### config.mk
export PLATFORM = ihp-sg13g2
export DESIGN_NAME = reg_hazard_scoreboard
export DESIGN_NICKNAME = d
export VERILOG_FILES = /design/src/rtl/reg_hazard_scoreboard.sv
export SDC_FILE = /design/constraint.sdc
export NUM_CORES = 1
export LEC_CHECK = 0
export CORE_ASPECT_RATIO = 0.9
export CORE_MARGIN = 35
export CORE_UTILIZATION = 57
export CTS_CLUSTER_DIAMETER = 30
export CTS_CLUSTER_SIZE = 4
export DETAILED_ROUTE_END_ITERATION = 10
export DONT_BUFFER_PORTS = 1
export HOLD_SLACK_MARGIN = 0.03
export MAX_ROUTING_LAYER = Metal4
export PLACE_DENSITY = 0.78
export SETUP_SLACK_MARGIN = 0.4
export SYNTH_ARGS = -nofsm -noshare
export SYNTH_HDL_FRONTEND = slang
export SYNTH_SLANG_ARGS = --single-unit
### constraint.sdc
create_clock -name clk -period 4.7 [get_ports clk]
set_clock_uncertainty 0.2 [all_clocks]
set_input_delay 1.41 -clock clk [delete_from_list [all_inputs] [get_ports clk]]
set_output_delay 1.41 -clock clk [all_outputs]
set_load 0.05 [all_outputs]
### src/rtl/reg_hazard_scoreboard.sv
// reg_hazard_scoreboard
//   Decode-side issue scheduler. Tracks in-flight register writes from
//   fixed-latency ops (per-register countdown) and from a single
//   variable-latency mul/div unit (per-register pending bit plus a busy flag).
//   Each cycle it either issues the decode-stage instruction or holds it,
//   reporting the RAW cause on pause = {pause_rt, pause_rs} and structural
//   conflicts on stall_struct.
//
//   Handshake: id_valid presents an instruction; issue is the combinational
//   accept for that same cycle. An instruction is consumed only in a cycle
//   where id_valid & issue are both high; otherwise decode must hold it.
//
//   Optional feature macro: FORWARD_EN -- lets a source whose producer is on
//   the write-back bus this cycle issue without pausing, and reports that
//   operand on fwd_rs_sel / fwd_rt_sel.
module reg_hazard_scoreboard #(
  parameter int PIPE_DEPTH = 3,
  parameter int CNT_W      = 2
) (
  input  logic        clk,
  input  logic        rst,
  input  logic        id_valid,
  input  logic [4:0]  id_rs_addr,
  input  logic        id_rs_used,
  input  logic [4:0]  id_rt_addr,
  input  logic        id_rt_used,
  input  logic [4:0]  id_rd_addr,
  input  logic        id_rd_we,
  input  logic        id_long,
  input  logic        flush,
  input  logic        long_done,
  input  logic [4:0]  long_rd,
  output logic        issue,
  output logic [1:0]  pause,
  output logic        stall_struct,
  output logic [31:0] pend_mask,
  output logic        fwd_rs_sel,
  output logic        fwd_rt_sel
);

  localparam logic [CNT_W-1:0] CNT_LOAD = CNT_W'(PIPE_DEPTH);
  localparam logic [CNT_W-1:0] CNT_ONE  = CNT_W'(1);

  logic [CNT_W-1:0] cnt_q [32];
  logic [CNT_W-1:0] cnt_d [32];
  logic [31:0]      lpend_q, lpend_d;
  logic             long_busy_q, long_busy_d;

  logic [31:0] pend;
  logic [31:0] fwd_ok;
  logic        rs_hit, rt_hit;
  logic        pause_rs, pause_rt;
  logic        done_hits_rd;
  logic        stall_c, issue_c;
  logic        fix_wr, long_wr;

  // Per-register pending view; register 0 is never tracked.
  always_comb begin
    pend = '0;
    for (int r = 1; r < 32; r++) begin
      pend[r] = (cnt_q[r] != '0) | lpend_q[r];
    end
  end

  // Which pending registers can instead be taken from the write-back bus.
  always_comb begin
    fwd_ok = '0;
`ifdef FORWARD_EN
    for (int r = 1; r < 32; r++) begin
      fwd_ok[r] = ((cnt_q[r] == CNT_ONE) & ~lpend_q[r]) |
                  ((cnt_q[r] == '0) & lpend_q[r] & long_done & (long_rd == 5'(r)));
    end
`endif
  end

  // Hazard detection and the combinational issue decision.
  always_comb begin
    rs_hit       = id_valid & id_rs_used & (id_rs_addr != '0) & pend[id_rs_addr];
    rt_hit       = id_valid & id_rt_used & (id_rt_addr != '0) & pend[id_rt_addr];
    pause_rs     = rs_hit & ~fwd_ok[id_rs_addr];
    pause_rt     = rt_hit & ~fwd_ok[id_rt_addr];
    done_hits_rd = long_done & (long_rd == id_rd_addr);
    stall_c      = id_valid &
                   ((id_long & long_busy_q & ~long_done) |
                    (id_rd_we & (id_rd_addr != '0) & lpend_q[id_rd_addr] & ~done_hits_rd));
    issue_c      = id_valid & ~flush & ~pause_rs & ~pause_rt & ~stall_c;
  end

  // Outputs are forced quiet while reset is held.
  always_comb begin
    issue        = issue_c & ~rst;
    pause        = {pause_rt, pause_rs} & {2{~rst}};
    stall_struct = stall_c & ~rst;
    pend_mask    = pend & {32{~rst}};
    fwd_rs_sel   = rs_hit & fwd_ok[id_rs_addr] & ~rst;
    fwd_rt_sel   = rt_hit & fwd_ok[id_rt_addr] & ~rst;
  end

  // Next scoreboard state: decrement countdowns, then apply new issues (set wins).
  always_comb begin
    fix_wr      = issue_c & id_rd_we & ~id_long & (id_rd_addr != '0);
    long_wr     = issue_c & id_long;
    long_busy_d = long_busy_q;
    if (long_done) long_busy_d = 1'b0;
    if (long_wr)   long_busy_d = 1'b1;
    for (int r = 0; r < 32; r++) begin
      cnt_d[r]   = (cnt_q[r] != '0) ? cnt_q[r] - CNT_ONE : '0;
      lpend_d[r] = lpend_q[r];
      if (fix_wr && (id_rd_addr == 5'(r)))              cnt_d[r]   = CNT_LOAD;
      if (long_done && (long_rd == 5'(r)))              lpend_d[r] = 1'b0;
      if (long_wr && id_rd_we && (id_rd_addr == 5'(r))) lpend_d[r] = 1'b1;
    end
    cnt_d[0]   = '0;
    lpend_d[0] = 1'b0;
  end

  // Scoreboard registers; reset drops every pending entry.
  always_ff @(posedge clk or posedge rst) begin
    if (rst) begin
      for (int r = 0; r < 32; r++) cnt_q[r] <= '0;
      lpend_q     <= '0;
      long_busy_q <= 1'b0;
    end else begin
      for (int r = 0; r < 32; r++) cnt_q[r] <= cnt_d[r];
      lpend_q     <= lpend_d;
      long_busy_q <= long_busy_d;
    end
  end

endmodule

**After elaboration in Yosys (flattened, before gate mapping)**

Memory sizes are Yosys's and may differ from the RTL's.
Cells that the tools add are included.

- Add/subtract/negate cells: 31
- Order comparisons: 3
- Eq/ne operators: 63
- Multiplexer cells: 134
- Bitwise logic cells: 73
- Reduce and logical (&&, ||, !) cells: 160

Operator list:

| kind | number |
|---|---|
| equality test 5 bit (second input constant) | 32 |
| nonzero test 2 bit | 63 |
| 2-to-1 mux 2 bit | 62 |
| logical AND 1 bit | 94 |
| equality test 5 x 4 -> 1 bit (second input constant) | 16 |
| 2-to-1 mux 1 bit | 69 |
| subtractor 2 x 1 -> 2 bit (second input constant) | 31 |
| equality test 5 x 3 -> 1 bit (second input constant) | 8 |
| AND 32 bit | 1 |
| bitwise OR 1 bit | 32 |
| AND 1 bit | 29 |
| equality test 5 x 2 -> 1 bit (second input constant) | 4 |
| less-than comparator 5 x 6 -> 1 bit (second input constant) | 3 |
| binary-select mux 1 bit (select 5 bit) | 3 |
| nonzero test 5 bit | 3 |
| equality test 5 x 1 -> 1 bit (second input constant) | 2 |
| NOT 1 bit | 10 |
| equality test 5 bit | 1 |
| AND 2 bit | 1 |

- Register bits: 94
- ROM bits: 64
- Output and inout bits: 38
- Logic and storage cells: 529
- Memories: 2

Memory list:

| memory | depth | bits a word | rd ports | clocked after memory_dff | write ports | RTL line | source |
|---|---|---|---|---|---|---|---|
| (no name shown) | 32 | 1 | 1 | 0 | 0 | 96 | `fwd_rt_sel = rt_hit & fwd_ok[id_rt_addr] & ~rst;` |
| (no name shown) | 32 | 1 | 1 | 0 | 0 | 95 | `fwd_rs_sel = rs_hit & fwd_ok[id_rs_addr] & ~rst;` |

**Longest topological paths before layout**

Gate-level depths: netlist of run 1.

- Word-level depth: 15
- Gate-level depth with buffers: 12

**Least setup slack after synthesis of run 1**

No wires, ideal clock.

- Kind: in2out
- Start: input rst
- End: output issue
- Data arrival time: 3.457 ns
- Path slack: -0.367 ns
- Cell stages on the path: 4
- Path buffers: 1
- Cells stage by stage: buf_1 -> inv_1 -> o21ai_1 -> nor2_1

- Longest elaborated chain between the ends: 2

Ends and longest elaborated chain:

| what | RTL line | source |
|---|---|---|
| from (decl) | 21 | `input logic rst,` |
| NOT 1 bit | 91 | `issue = issue_c & ~rst;` |
| AND 1 bit | 91 |  |
| to (decl) | 33 | `output logic issue,` |

No other way between the ends.

**Worst setup path after layout of run 1**

- Start: input id_rd_addr[0]
- End: output issue

- Longest elaborated chain between the ends: 9
- Elaborated cells on any way between the ends: 14

Ends and longest elaborated chain:

| what | RTL line | source |
|---|---|---|
| from (decl) | 27 | `input logic [4:0] id_rd_addr,` |
| binary-select mux 1 bit (select 5 bit), or another cell as far along | 85 | `(id_rd_we & (id_rd_addr != '0) & lpend_q[id_rd_addr] & ~done_hits_rd));` |
| 2-to-1 mux 1 bit (implied by the code), or another cell as far along | 85 |  |
| AND 1 bit or NOT 1 bit (tied branches) | 85 |  |
| AND 1 bit * | 85 |  |
| bitwise OR 1 bit * | 84 | `((id_long & long_busy_q & ~long_done) \|` |
| AND 1 bit * | 83 | `stall_c = id_valid &` |
| NOT 1 bit * | 86 | `issue_c = id_valid & ~flush & ~pause_rs & ~pause_rt & ~stall_c;` |
| AND 1 bit * | 86 |  |
| AND 1 bit * | 91 |  |

Mark *: on every way between the ends. The rest lies on a longest branch, timed or not. The select of a mux whose other input is x is not followed.

==> metrics, run 1 <==
status finished, violations left; failing checks fanout limit; total internal power 1.672 mW; Crit Path Class in -> out; cell family with most CP delay simple AND/OR/NAND/NOR gates; Synth area leader dfrbpq_1; Starting DRT DRC Count 466; achievable frequency 0.2380 GHz; initial antenna violation count 0; H-tree lvl count 4; # fillers 974; final layout net count 753; Via Count 5414; TritonCTS clock tree done; crit path cell chain mux4_1, mux2_1, nand2b_1, nand4_1, nand3_1, nand4_1, nor2_1, buf_2; Buf+Inv Stages, Crit Path 1; CP Data Required Time 3.09 ns; antenna diode count 0; Worst VDD drop 3.038 mV; Synth Cell Area 11000 um^2; Synth area leaders dfrbpq_1, o21ai_1, nor2_1, mux4_1, nor3_2; design area 11420 um^2; Commonest cells post-synth o21ai_1, dfrbpq_1, nor2_1; power share of the combinational group 0.081; die height 201.8 um; Syn-to-layout area delta 3.861%; Worst-path clk slew 0.03 ns; sw power 0.3606 mW; post-route setup TNS 0 ns; Pre-antenna DRT Iters 5; Hold Fails Final Rpt 0; DR vias/cell 7.478; post-synthesis sequential element count 94; postcts setup bufs 0; FP Rows 34; sequential share of power 0.551; Pins Over Slew Limit 0; Sw Ratio 0.1773; Worst Hold Class reg -> reg; RSZ-0062 raised after global routing no; largest net degree at the start of global routing 36; startpoint types input pin; clock sinks 94; Clock Tree Buf Depth 2; cell mode on critical path nand4_1; Routed WL 25930 um; Tightest Pin Transition 0.4835 ns; global-route wire length before repair 38870 um; core area 18750 um^2; Tcrit/Tclk final 0.8939; hold_buf cts 0; die area 43660 um^2; DRC 0; Critical Path Max Stage Delay 0.21 ns; total CTS buffers 17; CP max FO 19; Routed Antenna Nets 0; dominant cell by count in the synthesized netlist o21ai_1; Syn Inst Count 707; synthesis warning total 1; sequential area share after synthesis 0.4188; static leakage power 520.8 nW; max_cap viols 0; Die W 216.4 um; clock latency on the worst-skew pair 0.29 ns; layout cell share with drive strength beyond 1 0.06906; Starting Density 0.5863; Setup crit end kind output pin; max-fanout violation count 1; I/O Buffers 0; routability cong. 0.7086; CTS root buf buf_8; distinct cell type count after synthesis 35; Main synth FF type dfrbpq_1; Tmin final 4.202 ns; top cell type's share of synthesized area 0.4188; # Taps 0; gr usage total 0.1062; power density relative to cell area 178.1 nW/um^2; clock network fraction of total power 0.368; post-CTS sizing 0; placed cell area 10660 um^2; syn_area_per_cell 15.55 um^2; total grt overflow 0; vias in the first global route 5217; post-layout util 0.6089; WL/cell 35.81 um; Max stage delay cell, worst path mux4_1; slew margin rel. 0.8072; critical path arrival 2.59 ns; dpl hpwl 20710 um; # IOs 67; Final setup viols 0
-- final timing paths --
kind,endpoint,from,cells past startpoint,slack (ns)
setup / recovery,issue,id_rd_addr[0],8,0.50
hold / removal,cnt_q[49],cnt_q[48],2,0.1
setup reg to reg,lpend_q[4],lpend_q[7],10,2.14
hold reg to reg,cnt_q[49],cnt_q[48],2,0.1
max in group asynchronous,lpend_q[3],rst,6,2.08
min in group asynchronous,cnt_q[60],rst,2,1.27
-- layout by cell type, fill, tap and decap left out, types with 2 or more instances in the layout --
cell type / synthesis / routed
o21ai_1: 196 / 196
dfrbpq_1: 94 / 94
nor2_1: 86 / 86
buf_1: 24 / 61
nand2_1: 48 / 48
nand2b_1: 37 / 37
nor3_2: 24 / 25
nand3_1: 18 / 18
inv_1: 16 / 17
buf_16: 1 / 16
mux4_1: 15 / 15
mux2_1: 13 / 13
nor3_1: 13 / 12
nor2b_1: 11 / 11
and3_1: 8 / 8
and4_1: 8 / 8
and2_1: 7 / 7
nand3b_1: 7 / 7
nand4_1: 7 / 7
nor4_1: 6 / 6
a221oi_1: 5 / 5
a21oi_1: 4 / 4
xor2_1: 4 / 4
a22oi_1: 3 / 3
nor2_2: 3 / 3
tielo: 1 / 3
or2_1: 2 / 2
inv_2: 1 / 2
-- final cells by class --
| type | instances | area (um^2) | area share |
|---|---|---|---|
| Clock buffer | 17 | 749.3 | 0.06562 |
| Sequential cell | 94 | 4605 | 0.4032 |
| Timing Repair Buffer | 62 | 451.8 | 0.03956 |
| Multi-Input combinational cell | 528 | 5474 | 0.4793 |
| Inverter | 18 | 107.1 | 0.009374 |
| Tie cell | 3 | 21.77 | 0.001907 |
| Clock inverter | 2 | 10.89 | 0.0009533 |
-- power by group through the flow --
stage / Clock [mW] / Combinational, mW / Sequential, mW
2_1_floorplan: 0 / 0.156 / 1.12
3_3_place_gp: 0 / 0.157 / 1.13
3_5_place_dp: 0 / 0.161 / 1.13
4_1_cts: 0.754 / 0.162 / 1.12
5_1_grt: 0.779 / 0.176 / 1.12
6_report: 0.748 / 0.165 / 1.12
-- flip-flops by register name (all words and copies together) (netlist names) --
name         cells
cnt_q           62
long_busy_q      1
lpend_q         31
-- metal layers --
layer,global-route usage,vias up,part of all wire,routed length [um]
Metal1,-,2588,-,-
Metal2,0.1672,2579,0.44,11330
Metal3,0.1416,247,0.51,13350
Metal4,0.0006803,0,0.048,1250
Metal5,-,-,0,0
-- cell families after synthesis --
logic type | synth area share
other | 0.0006601
buffers and inverters | 0.08333
AND/OR/NAND/NOR | 0.2426
XOR/XNOR | 0.006601
multiplexers | 0.07343
flip-flops | 0.4188
AO/OA/AOI/OAI | 0.1746
-- stage by stage --
step	std cells	power [mW]	setup WS, ns	hold WS [ns]
floorplan	709	1.279	0.3391	0.06758
global placement	705	1.287	0.4761	0.08283
detailed placement	705	1.291	0.4527	0.08510
CTS	724	2.036	0.4460	0.09355
global route	724	2.076	0.4003	0.1074
finish	724	2.033	0.4985	0.09629
-- worst reg2reg max path, delay by kind of cell, from the launching register on --
kind                   cells  stage delay (ns)
muxes                      1             0.27
and+or+nand+nor            1             0.34
AOI/OAI and AO/OA          4             0.53
DFF                        1             0.22
buffers and inverters      4             0.86
Note: power is estimated with default switching activity, not from simulation.
==> run 2: changes to the inputs <==
--- a/config.mk
+++ b/config.mk
@@ -5,6 +5,7 @@
 export SDC_FILE = /design/constraint.sdc
 export NUM_CORES = 1
 export LEC_CHECK = 0
+export ABC_AREA = 1
 export CORE_ASPECT_RATIO = 0.9
 export CORE_MARGIN = 35
 export CORE_UTILIZATION = 57
==> run 2 against run 1 <==
The run still ends with fanout limit unresolved; largest cell class unchanged; register-to-register slack improved by 0.02 ns; sequential cell count did not move; total power fell by 1.1%; hold slack got worse by 0.0068 ns; worst setup slack improved by 0.034 ns.
==> metrics, run 2 <==
status finished, violations left; failing checks fanout limit; Buf+Inv Stages, Crit Path 2 (+1); post-synthesis sequential element count 94 (unchanged); critical path arrival 2.56 ns (-0.03 ns); Pre-antenna DRT Iters 5 (unchanged); power density relative to cell area 177.6 nW/um^2 (-0.26%); Setup crit end kind output pin; die height 200.2 um (-0.75%); Via Count 5675 (+4.8%); # fillers 962 (-1.2%); clock sinks 94 (unchanged); Routed Antenna Nets 0 (unchanged); dpl hpwl 20480 um (-1.1%); DRC 0 (unchanged); WL/cell 29.49 um (-18%); largest register by flop count cnt_q; I/O Buffers 0 (unchanged); Worst VDD drop 7.019 mV (+130%); commonest cells after routing, fill and taps aside nand2_1, nand3_1, nor2_1; Worst Hold Class reg -> reg; synthesis warning total 1 (unchanged); CP Data Required Time 3.09 ns (about the same); post-layout util 0.6282 (+0.01927); Tcrit/Tclk final 0.8867 (-0.007263); # IOs 67 (unchanged); total CTS buffers 17 (unchanged); Commonest cells post-synth nand2_1, nand3_1, nor2_1; die area 42990 um^2 (-1.5%); sequential area share after synthesis 0.4286 (+0.009832); Main synth FF type dfrbpq_1; gr usage total 0.1087 (+0.002495); dominant cell by count in the synthesized netlist nand2_1; placed cell area 10560 um^2 (-0.92%); FP Rows 33 (-2.9%); clock latency on the worst-skew pair 0.30 ns (about the same); Starting Density 0.5961 (+0.009793); Metal3 WL 12240 um (-8.3%); syn_area_per_cell 12.82 um^2 (-18%); post-route setup TNS 0 ns (unchanged); core area 18020 um^2 (-3.9%); RSZ-0062 raised after global routing no; startpoint types input pin; Worst-path clk slew 0.03 ns (about the same); final layout net count 890 (+18%); max reg flops 62 (unchanged); achievable frequency 0.2400 GHz (+0.82%); commonest non-fill, non-tap cell in the layout nand2_1; layout cell share with drive strength beyond 1 0.08595 (+0.01689); H-tree lvl count 4 (unchanged); routability cong. 0.6948 (-1.9%); Tmin final 4.167 ns (-0.03414 ns); leading registers by flop count cnt_q: 62 flops, lpend_q: 31 flops, long_busy_q: 1 flops; Total Power 2.011 mW (-1.1%); Synth area leader dfrbpq_1; global-route wire length before repair 38400 um (-1.2%); Syn Inst Count 838 (+19%); Tightest Pin Transition 0.4964 ns (+0.01287 ns); total grt overflow 0 (unchanged); crit path cell chain nor2_2, buf_1, nand2_1, nand2_1, nor2_2, nor2_1, nor2_1, nor2b_2, nor2_2, nor3_2, nor2b_1, nand2_2, nor2_1, buf_2; Pins Over Slew Limit 0 (unchanged); Starting DRT DRC Count 474 (+1.7%); Max stage delay cell, worst path buf_2; Critical Path Max Stage Delay 0.16 ns (-0.05 ns); max-fanout violation count 1 (unchanged); Clock Tree Buf Depth 2 (unchanged); Metal4 WL post-DR 1512 um (+21%); Final setup viols 0 (unchanged); Routed WL 25390 um (-2.1%); DR vias/cell 6.591 (-12%); reg-to-reg slack, setup 2.16 ns (+0.02 ns); slew margin rel. 0.8020 (-0.005133); # Taps 0 (unchanged); Synth Cell Area 10740 um^2 (-2.3%); cell family with most CP delay simple AND/OR/NAND/NOR gates; TritonCTS clock tree done; Syn-to-layout area delta 5.388%; wl on Metal2 11640 um (+2.8%); max_cap viols 0 (unchanged); largest net degree at the start of global routing 35 (-2.8%); Crit Path Class in -> out; Synth area leaders dfrbpq_1, nand2_1, nand3_1, nor2_1, nor3_1; vias in the first global route 5414 (+3.8%); antenna diode count 0 (unchanged); initial antenna violation count 0 (unchanged); design area 11320 um^2 (-0.86%); Hold Fails Final Rpt 0 (unchanged); hold_buf cts 0 (unchanged); CTS root buf buf_8; top cell type's share of synthesized area 0.4286 (+0.009832); CP max FO 13 (-6); static leakage power 469.8 nW (-9.8%); Die W 214.7 um (-0.78%); distinct cell type count after synthesis 29 (-17%)
run 2: cell types whose count changed in the layout (fill, tap and decap cells not counted), moves of 26 or more:
cell and delta:
buf_1 -26, nand2_2 +31, nand3_1 +95, nand2b_1 -26, inv_1 +37, o21ai_1 -194
nor3_1 +42, nand2_1 +242
run 2: report_power, final:
part	internal, mW	total (mW)	switching [mW]
logic	0.0364	0.138	0.102
clock network	0.510	0.755	0.244
registers	1.11	1.12	0.0124
run 2: worst paths after layout:
path                               start     endpoint  depth (start not counted)
setup / recovery           id_rd_addr[1]        issue                         14
hold / removal                 cnt_q[60]    cnt_q[61]                          2
setup reg to reg             lpend_q[12]    cnt_q[40]                         14
hold reg to reg                cnt_q[60]    cnt_q[61]                          2
max in group asynchronous            rst  lpend_q[10]                          6
min in group asynchronous            rst    cnt_q[19]                          2
run 2: repair_timing:
action                     in CTS  in global routing
setup buffers                   0                  0
gates resized for setup         0                  1
setup endpoints to repair       0                  1
run 2: worst reg2reg max path: stages, from the launching register on:
cell and delay, ns:
dfrbpq_1 0.20, nor3_1 0.42, nand2b_1 0.17, nand3_1 0.08
nand2_1 0.06, nand3_1 0.07, nor2b_1 0.14, nor2b_1 0.11
nand2_2 0.07, nor2b_2 0.10, buf_1 0.21, buf_4 0.19
buf_1 0.23, nand2_2 0.12, nand2_1 0.05
run 2: cell families after synthesis:
group                     synth area share
other                            0.0006756
AOI/OAI and AO/OA                  0.01739
buffers and inverters              0.07752
and+or+nand+nor                     0.4731
DFF                                 0.4286
xor gates and xnor gates          0.002702
run 2: layout make-up:
type,count,area (um^2),share of cell area
Clock inverter,2,10.89,0.0009615
Timing Repair Buffer,37,277.6,0.02452
Inverter,61,359.3,0.03173
Multi-Input combinational cell,647,5298,0.4679
Tie cell,3,21.77,0.001923
Sequential cell,94,4605,0.4067
Clock buffer,17,749.3,0.06619
run 2: metrics by stage:
stage          setup slack, ns  hold WS, ns  std cells
3_3_place_gp            0.5039      0.07594        842
5_1_grt                 0.4087       0.1110        861
6_report                0.5326      0.08946        861
3_5_place_dp            0.4611      0.08339        842
2_1_floorplan           0.4786      0.06593        840
4_1_cts                 0.4606      0.09225        861
run 2: routing by layer:
layer   GRT usage  part of all wire  vias up
Metal3     0.1357              0.48      296
Metal1          -                 -     2773
Metal5          -                 0        -
Metal2     0.1818              0.46     2606
Metal4   0.001629             0.060        0
==> run 3: changes to the inputs <==
--- a/config.mk
+++ b/config.mk
@@ -8,14 +8,14 @@
 export ABC_AREA = 1
 export CORE_ASPECT_RATIO = 0.9
 export CORE_MARGIN = 35
-export CORE_UTILIZATION = 57
+export CORE_UTILIZATION = 65
 export CTS_CLUSTER_DIAMETER = 30
 export CTS_CLUSTER_SIZE = 4
 export DETAILED_ROUTE_END_ITERATION = 10
 export DONT_BUFFER_PORTS = 1
 export HOLD_SLACK_MARGIN = 0.03
 export MAX_ROUTING_LAYER = Metal4
-export PLACE_DENSITY = 0.78
+export PLACE_DENSITY = 0.84
 export SETUP_SLACK_MARGIN = 0.4
 export SYNTH_ARGS = -nofsm -noshare
 export SYNTH_HDL_FRONTEND = slang
==> constraint.sdc (replaced) <==
create_clock -name clk -period 4.9 [get_ports clk]
set_clock_uncertainty 0.2 [all_clocks]
set_input_delay 1.47 -clock clk [delete_from_list [all_inputs] [get_ports clk]]
set_output_delay 1.47 -clock clk [all_outputs]
set_load 0.05 [all_outputs]
==> run 3 against run 2 <==
The run still ends with fanout limit unresolved; utilization is 6.3 points higher; total power is 18% lower; final cell count stayed put; combinational power is 5% lower; cell area is 3.2% lower; global-route usage is 0.31 points higher; sequential power is 4% lower; via count is 0.62% lower; non-clock buffer count stayed put; sequential cell count stayed put; register-to-register slack better by 0.30 ns; hold slack worse by 0.0014 ns; largest cell class unchanged.
==> metrics, run 3 (synthesized netlist as in run 2, its figures left out) <==
achievable frequency 0.2323 GHz; clock sinks 94 (unchanged); Worst R2R Path Depth 14 (unchanged); # fillers 805 (-16%); Worst VDD drop 1.844 mV (-74%); Crit Path Class in -> out; total CTS buffers 17 (unchanged); Tightest Pin Transition 0.5031 ns (+0.006710 ns); Final setup viols 0 (unchanged); DR vias/cell 6.551 (-0.62%); I/O Buffers 0 (unchanged); clock latency on the worst-skew pair 0.34 ns (+0.04 ns); Setup crit end kind output pin; TritonCTS clock tree done; postcts setup bufs 0 (unchanged); status finished, violations left; gr usage total 0.1118 (+0.003072); commonest non-fill, non-tap cell in the layout nand2_1; static leakage power 352.1 nW (-25%); Pre-antenna DRT Iters 4 (-1); initial antenna violation count 0 (unchanged); antenna diode count 0 (unchanged); Via Count 5640 (-0.62%); Total Power 1.639 mW (-18%); Starting Density 0.6773 (+0.08121); Tcrit/Tclk final 0.8786; reg-to-reg slack, setup 2.46 ns (+0.30 ns); final layout net count 890 (unchanged); Post-Place Setup Slack 0.5273 ns (+0.06621 ns); Pins Over Slew Limit 0 (unchanged); placed cell area 10550 um^2 (about the same); global-route wire length before repair 36510 um (-4.9%); Final Non-Filler Cells 861 (unchanged); H-tree lvl count 4 (unchanged); hold_buf cts 0 (unchanged); Worst Hold Class reg -> reg; # Taps 0 (unchanged); Syn-to-layout area delta 1.993%; Hold Fails Final Rpt 0 (unchanged); Worst-path clk slew 0.04 ns (about the same); RSZ-0062 raised after global routing no; DP Cell Count 842 (unchanged); WL/cell 27.88 um (-5.5%); Die W 205.5 um (-4.3%); largest net degree at the start of global routing 35 (unchanged); leading registers by flop count cnt_q: 62 flops, lpend_q: 31 flops, long_busy_q: 1 flops; Clock Tree Buf Depth 2 (unchanged); worst r2r dst cnt_q[42]; dpl hpwl 19540 um (-4.6%); critical path arrival 2.64 ns (+0.08 ns); power density relative to cell area 149.6 nW/um^2 (-16%); post-layout util 0.6908 (+0.06259); layout cell share with drive strength beyond 1 0.08479 (-0.001161); max_cap viols 0 (unchanged); Metal4 WL post-DR 1435 um (-5.1%); design area 10960 um^2 (-3.2%); vias in the first global route 5378 (-0.66%); max-fanout violation count 1 (unchanged); routability cong. 0.7237 (+4.2%); max reg flops 62 (unchanged); die height 192.0 um (-4.1%); total grt overflow 0 (unchanged); worst setup margin 0.5949 ns (+0.06232 ns); WHS 0.08806 ns (-0.001400 ns); commonest cells after routing, fill and taps aside nand2_1, nand3_1, nor2_1; startpoint types input pin; FP Rows 31 (-6.1%); Critical R2R Launch lpend_q[17]; Worst setup endpoint issue; DRC 0 (unchanged); Tmin final 4.305 ns; CTS root buf buf_4; Routed WL 24010 um (-5.5%); post-route setup TNS 0 ns (unchanged); die area 39450 um^2 (-8.2%); Starting DRT DRC Count 409 (-14%); CP Data Required Time 3.23 ns (+0.14 ns); post-CTS sizing 0 (unchanged); largest register by flop count cnt_q; core area 15860 um^2 (-12%); CP max FO 13 (unchanged); wl on Metal2 10650 um (-8.5%); worst setup path start id_rd_addr[1]; failing checks fanout limit; Routed Antenna Nets 0 (unchanged); # IOs 67 (unchanged); slew margin rel. 0.7993 (-0.002676); Metal3 WL 11920 um (-2.6%)
run 3: worst min path at each step:
stage / from / to / slack, ns / depth (start not counted)
after detailed placement: cnt_q[36] / cnt_q[37] / 0.08 / 2
final: cnt_q[52] / cnt_q[53] / 0.09 / 2
after global routing: cnt_q[52] / cnt_q[53] / 0.11 / 2
after CTS: cnt_q[52] / cnt_q[53] / 0.09 / 2
after global placement: cnt_q[52] / cnt_q[53] / 0.08 / 2
after floorplan: cnt_q[20] / cnt_q[21] / 0.07 / 2
run 3: metal layers:
layer   GRT usage  part of all wire  up-vias
Metal1          -                 -     2767
Metal2     0.1790              0.44     2585
Metal3     0.1446              0.50      288
Metal4   0.002993             0.060        0
Metal5          -                 0        -
run 3: layout make-up:
cell class,instances,area [um^2],share of cell area
Timing Repair Buffer,37,270.3,0.02467
Sequential cell,94,4605,0.4203
Tie cell,3,21.77,0.001987
Inverter,61,359.3,0.03279
Clock inverter,2,10.89,0.0009935
Multi-Input combinational cell,647,5298,0.4835
Clock buffer,17,391.9,0.03577
run 3: worst max-delay path: stages:
cell and delay [ns]:
nor2_2 0.03, buf_1 0.14, nand2_1 0.06, nand2_1 0.06
nor2_1 0.08, nor2_1 0.04, nor2_1 0.07, nand2_1 0.06
nand2_1 0.05, nor2_2 0.05, nor3_2 0.09, nor2b_1 0.14
nand2_2 0.07, nor2_1 0.06, buf_2 0.16
run 3: where the power goes:
group	total (mW)	switching (mW)	internal, mW
Combinational	0.131	0.0958	0.0348
Clock	0.439	0.191	0.248
Sequential	1.07	0.0117	1.06
Total	1.64	0.298	1.34
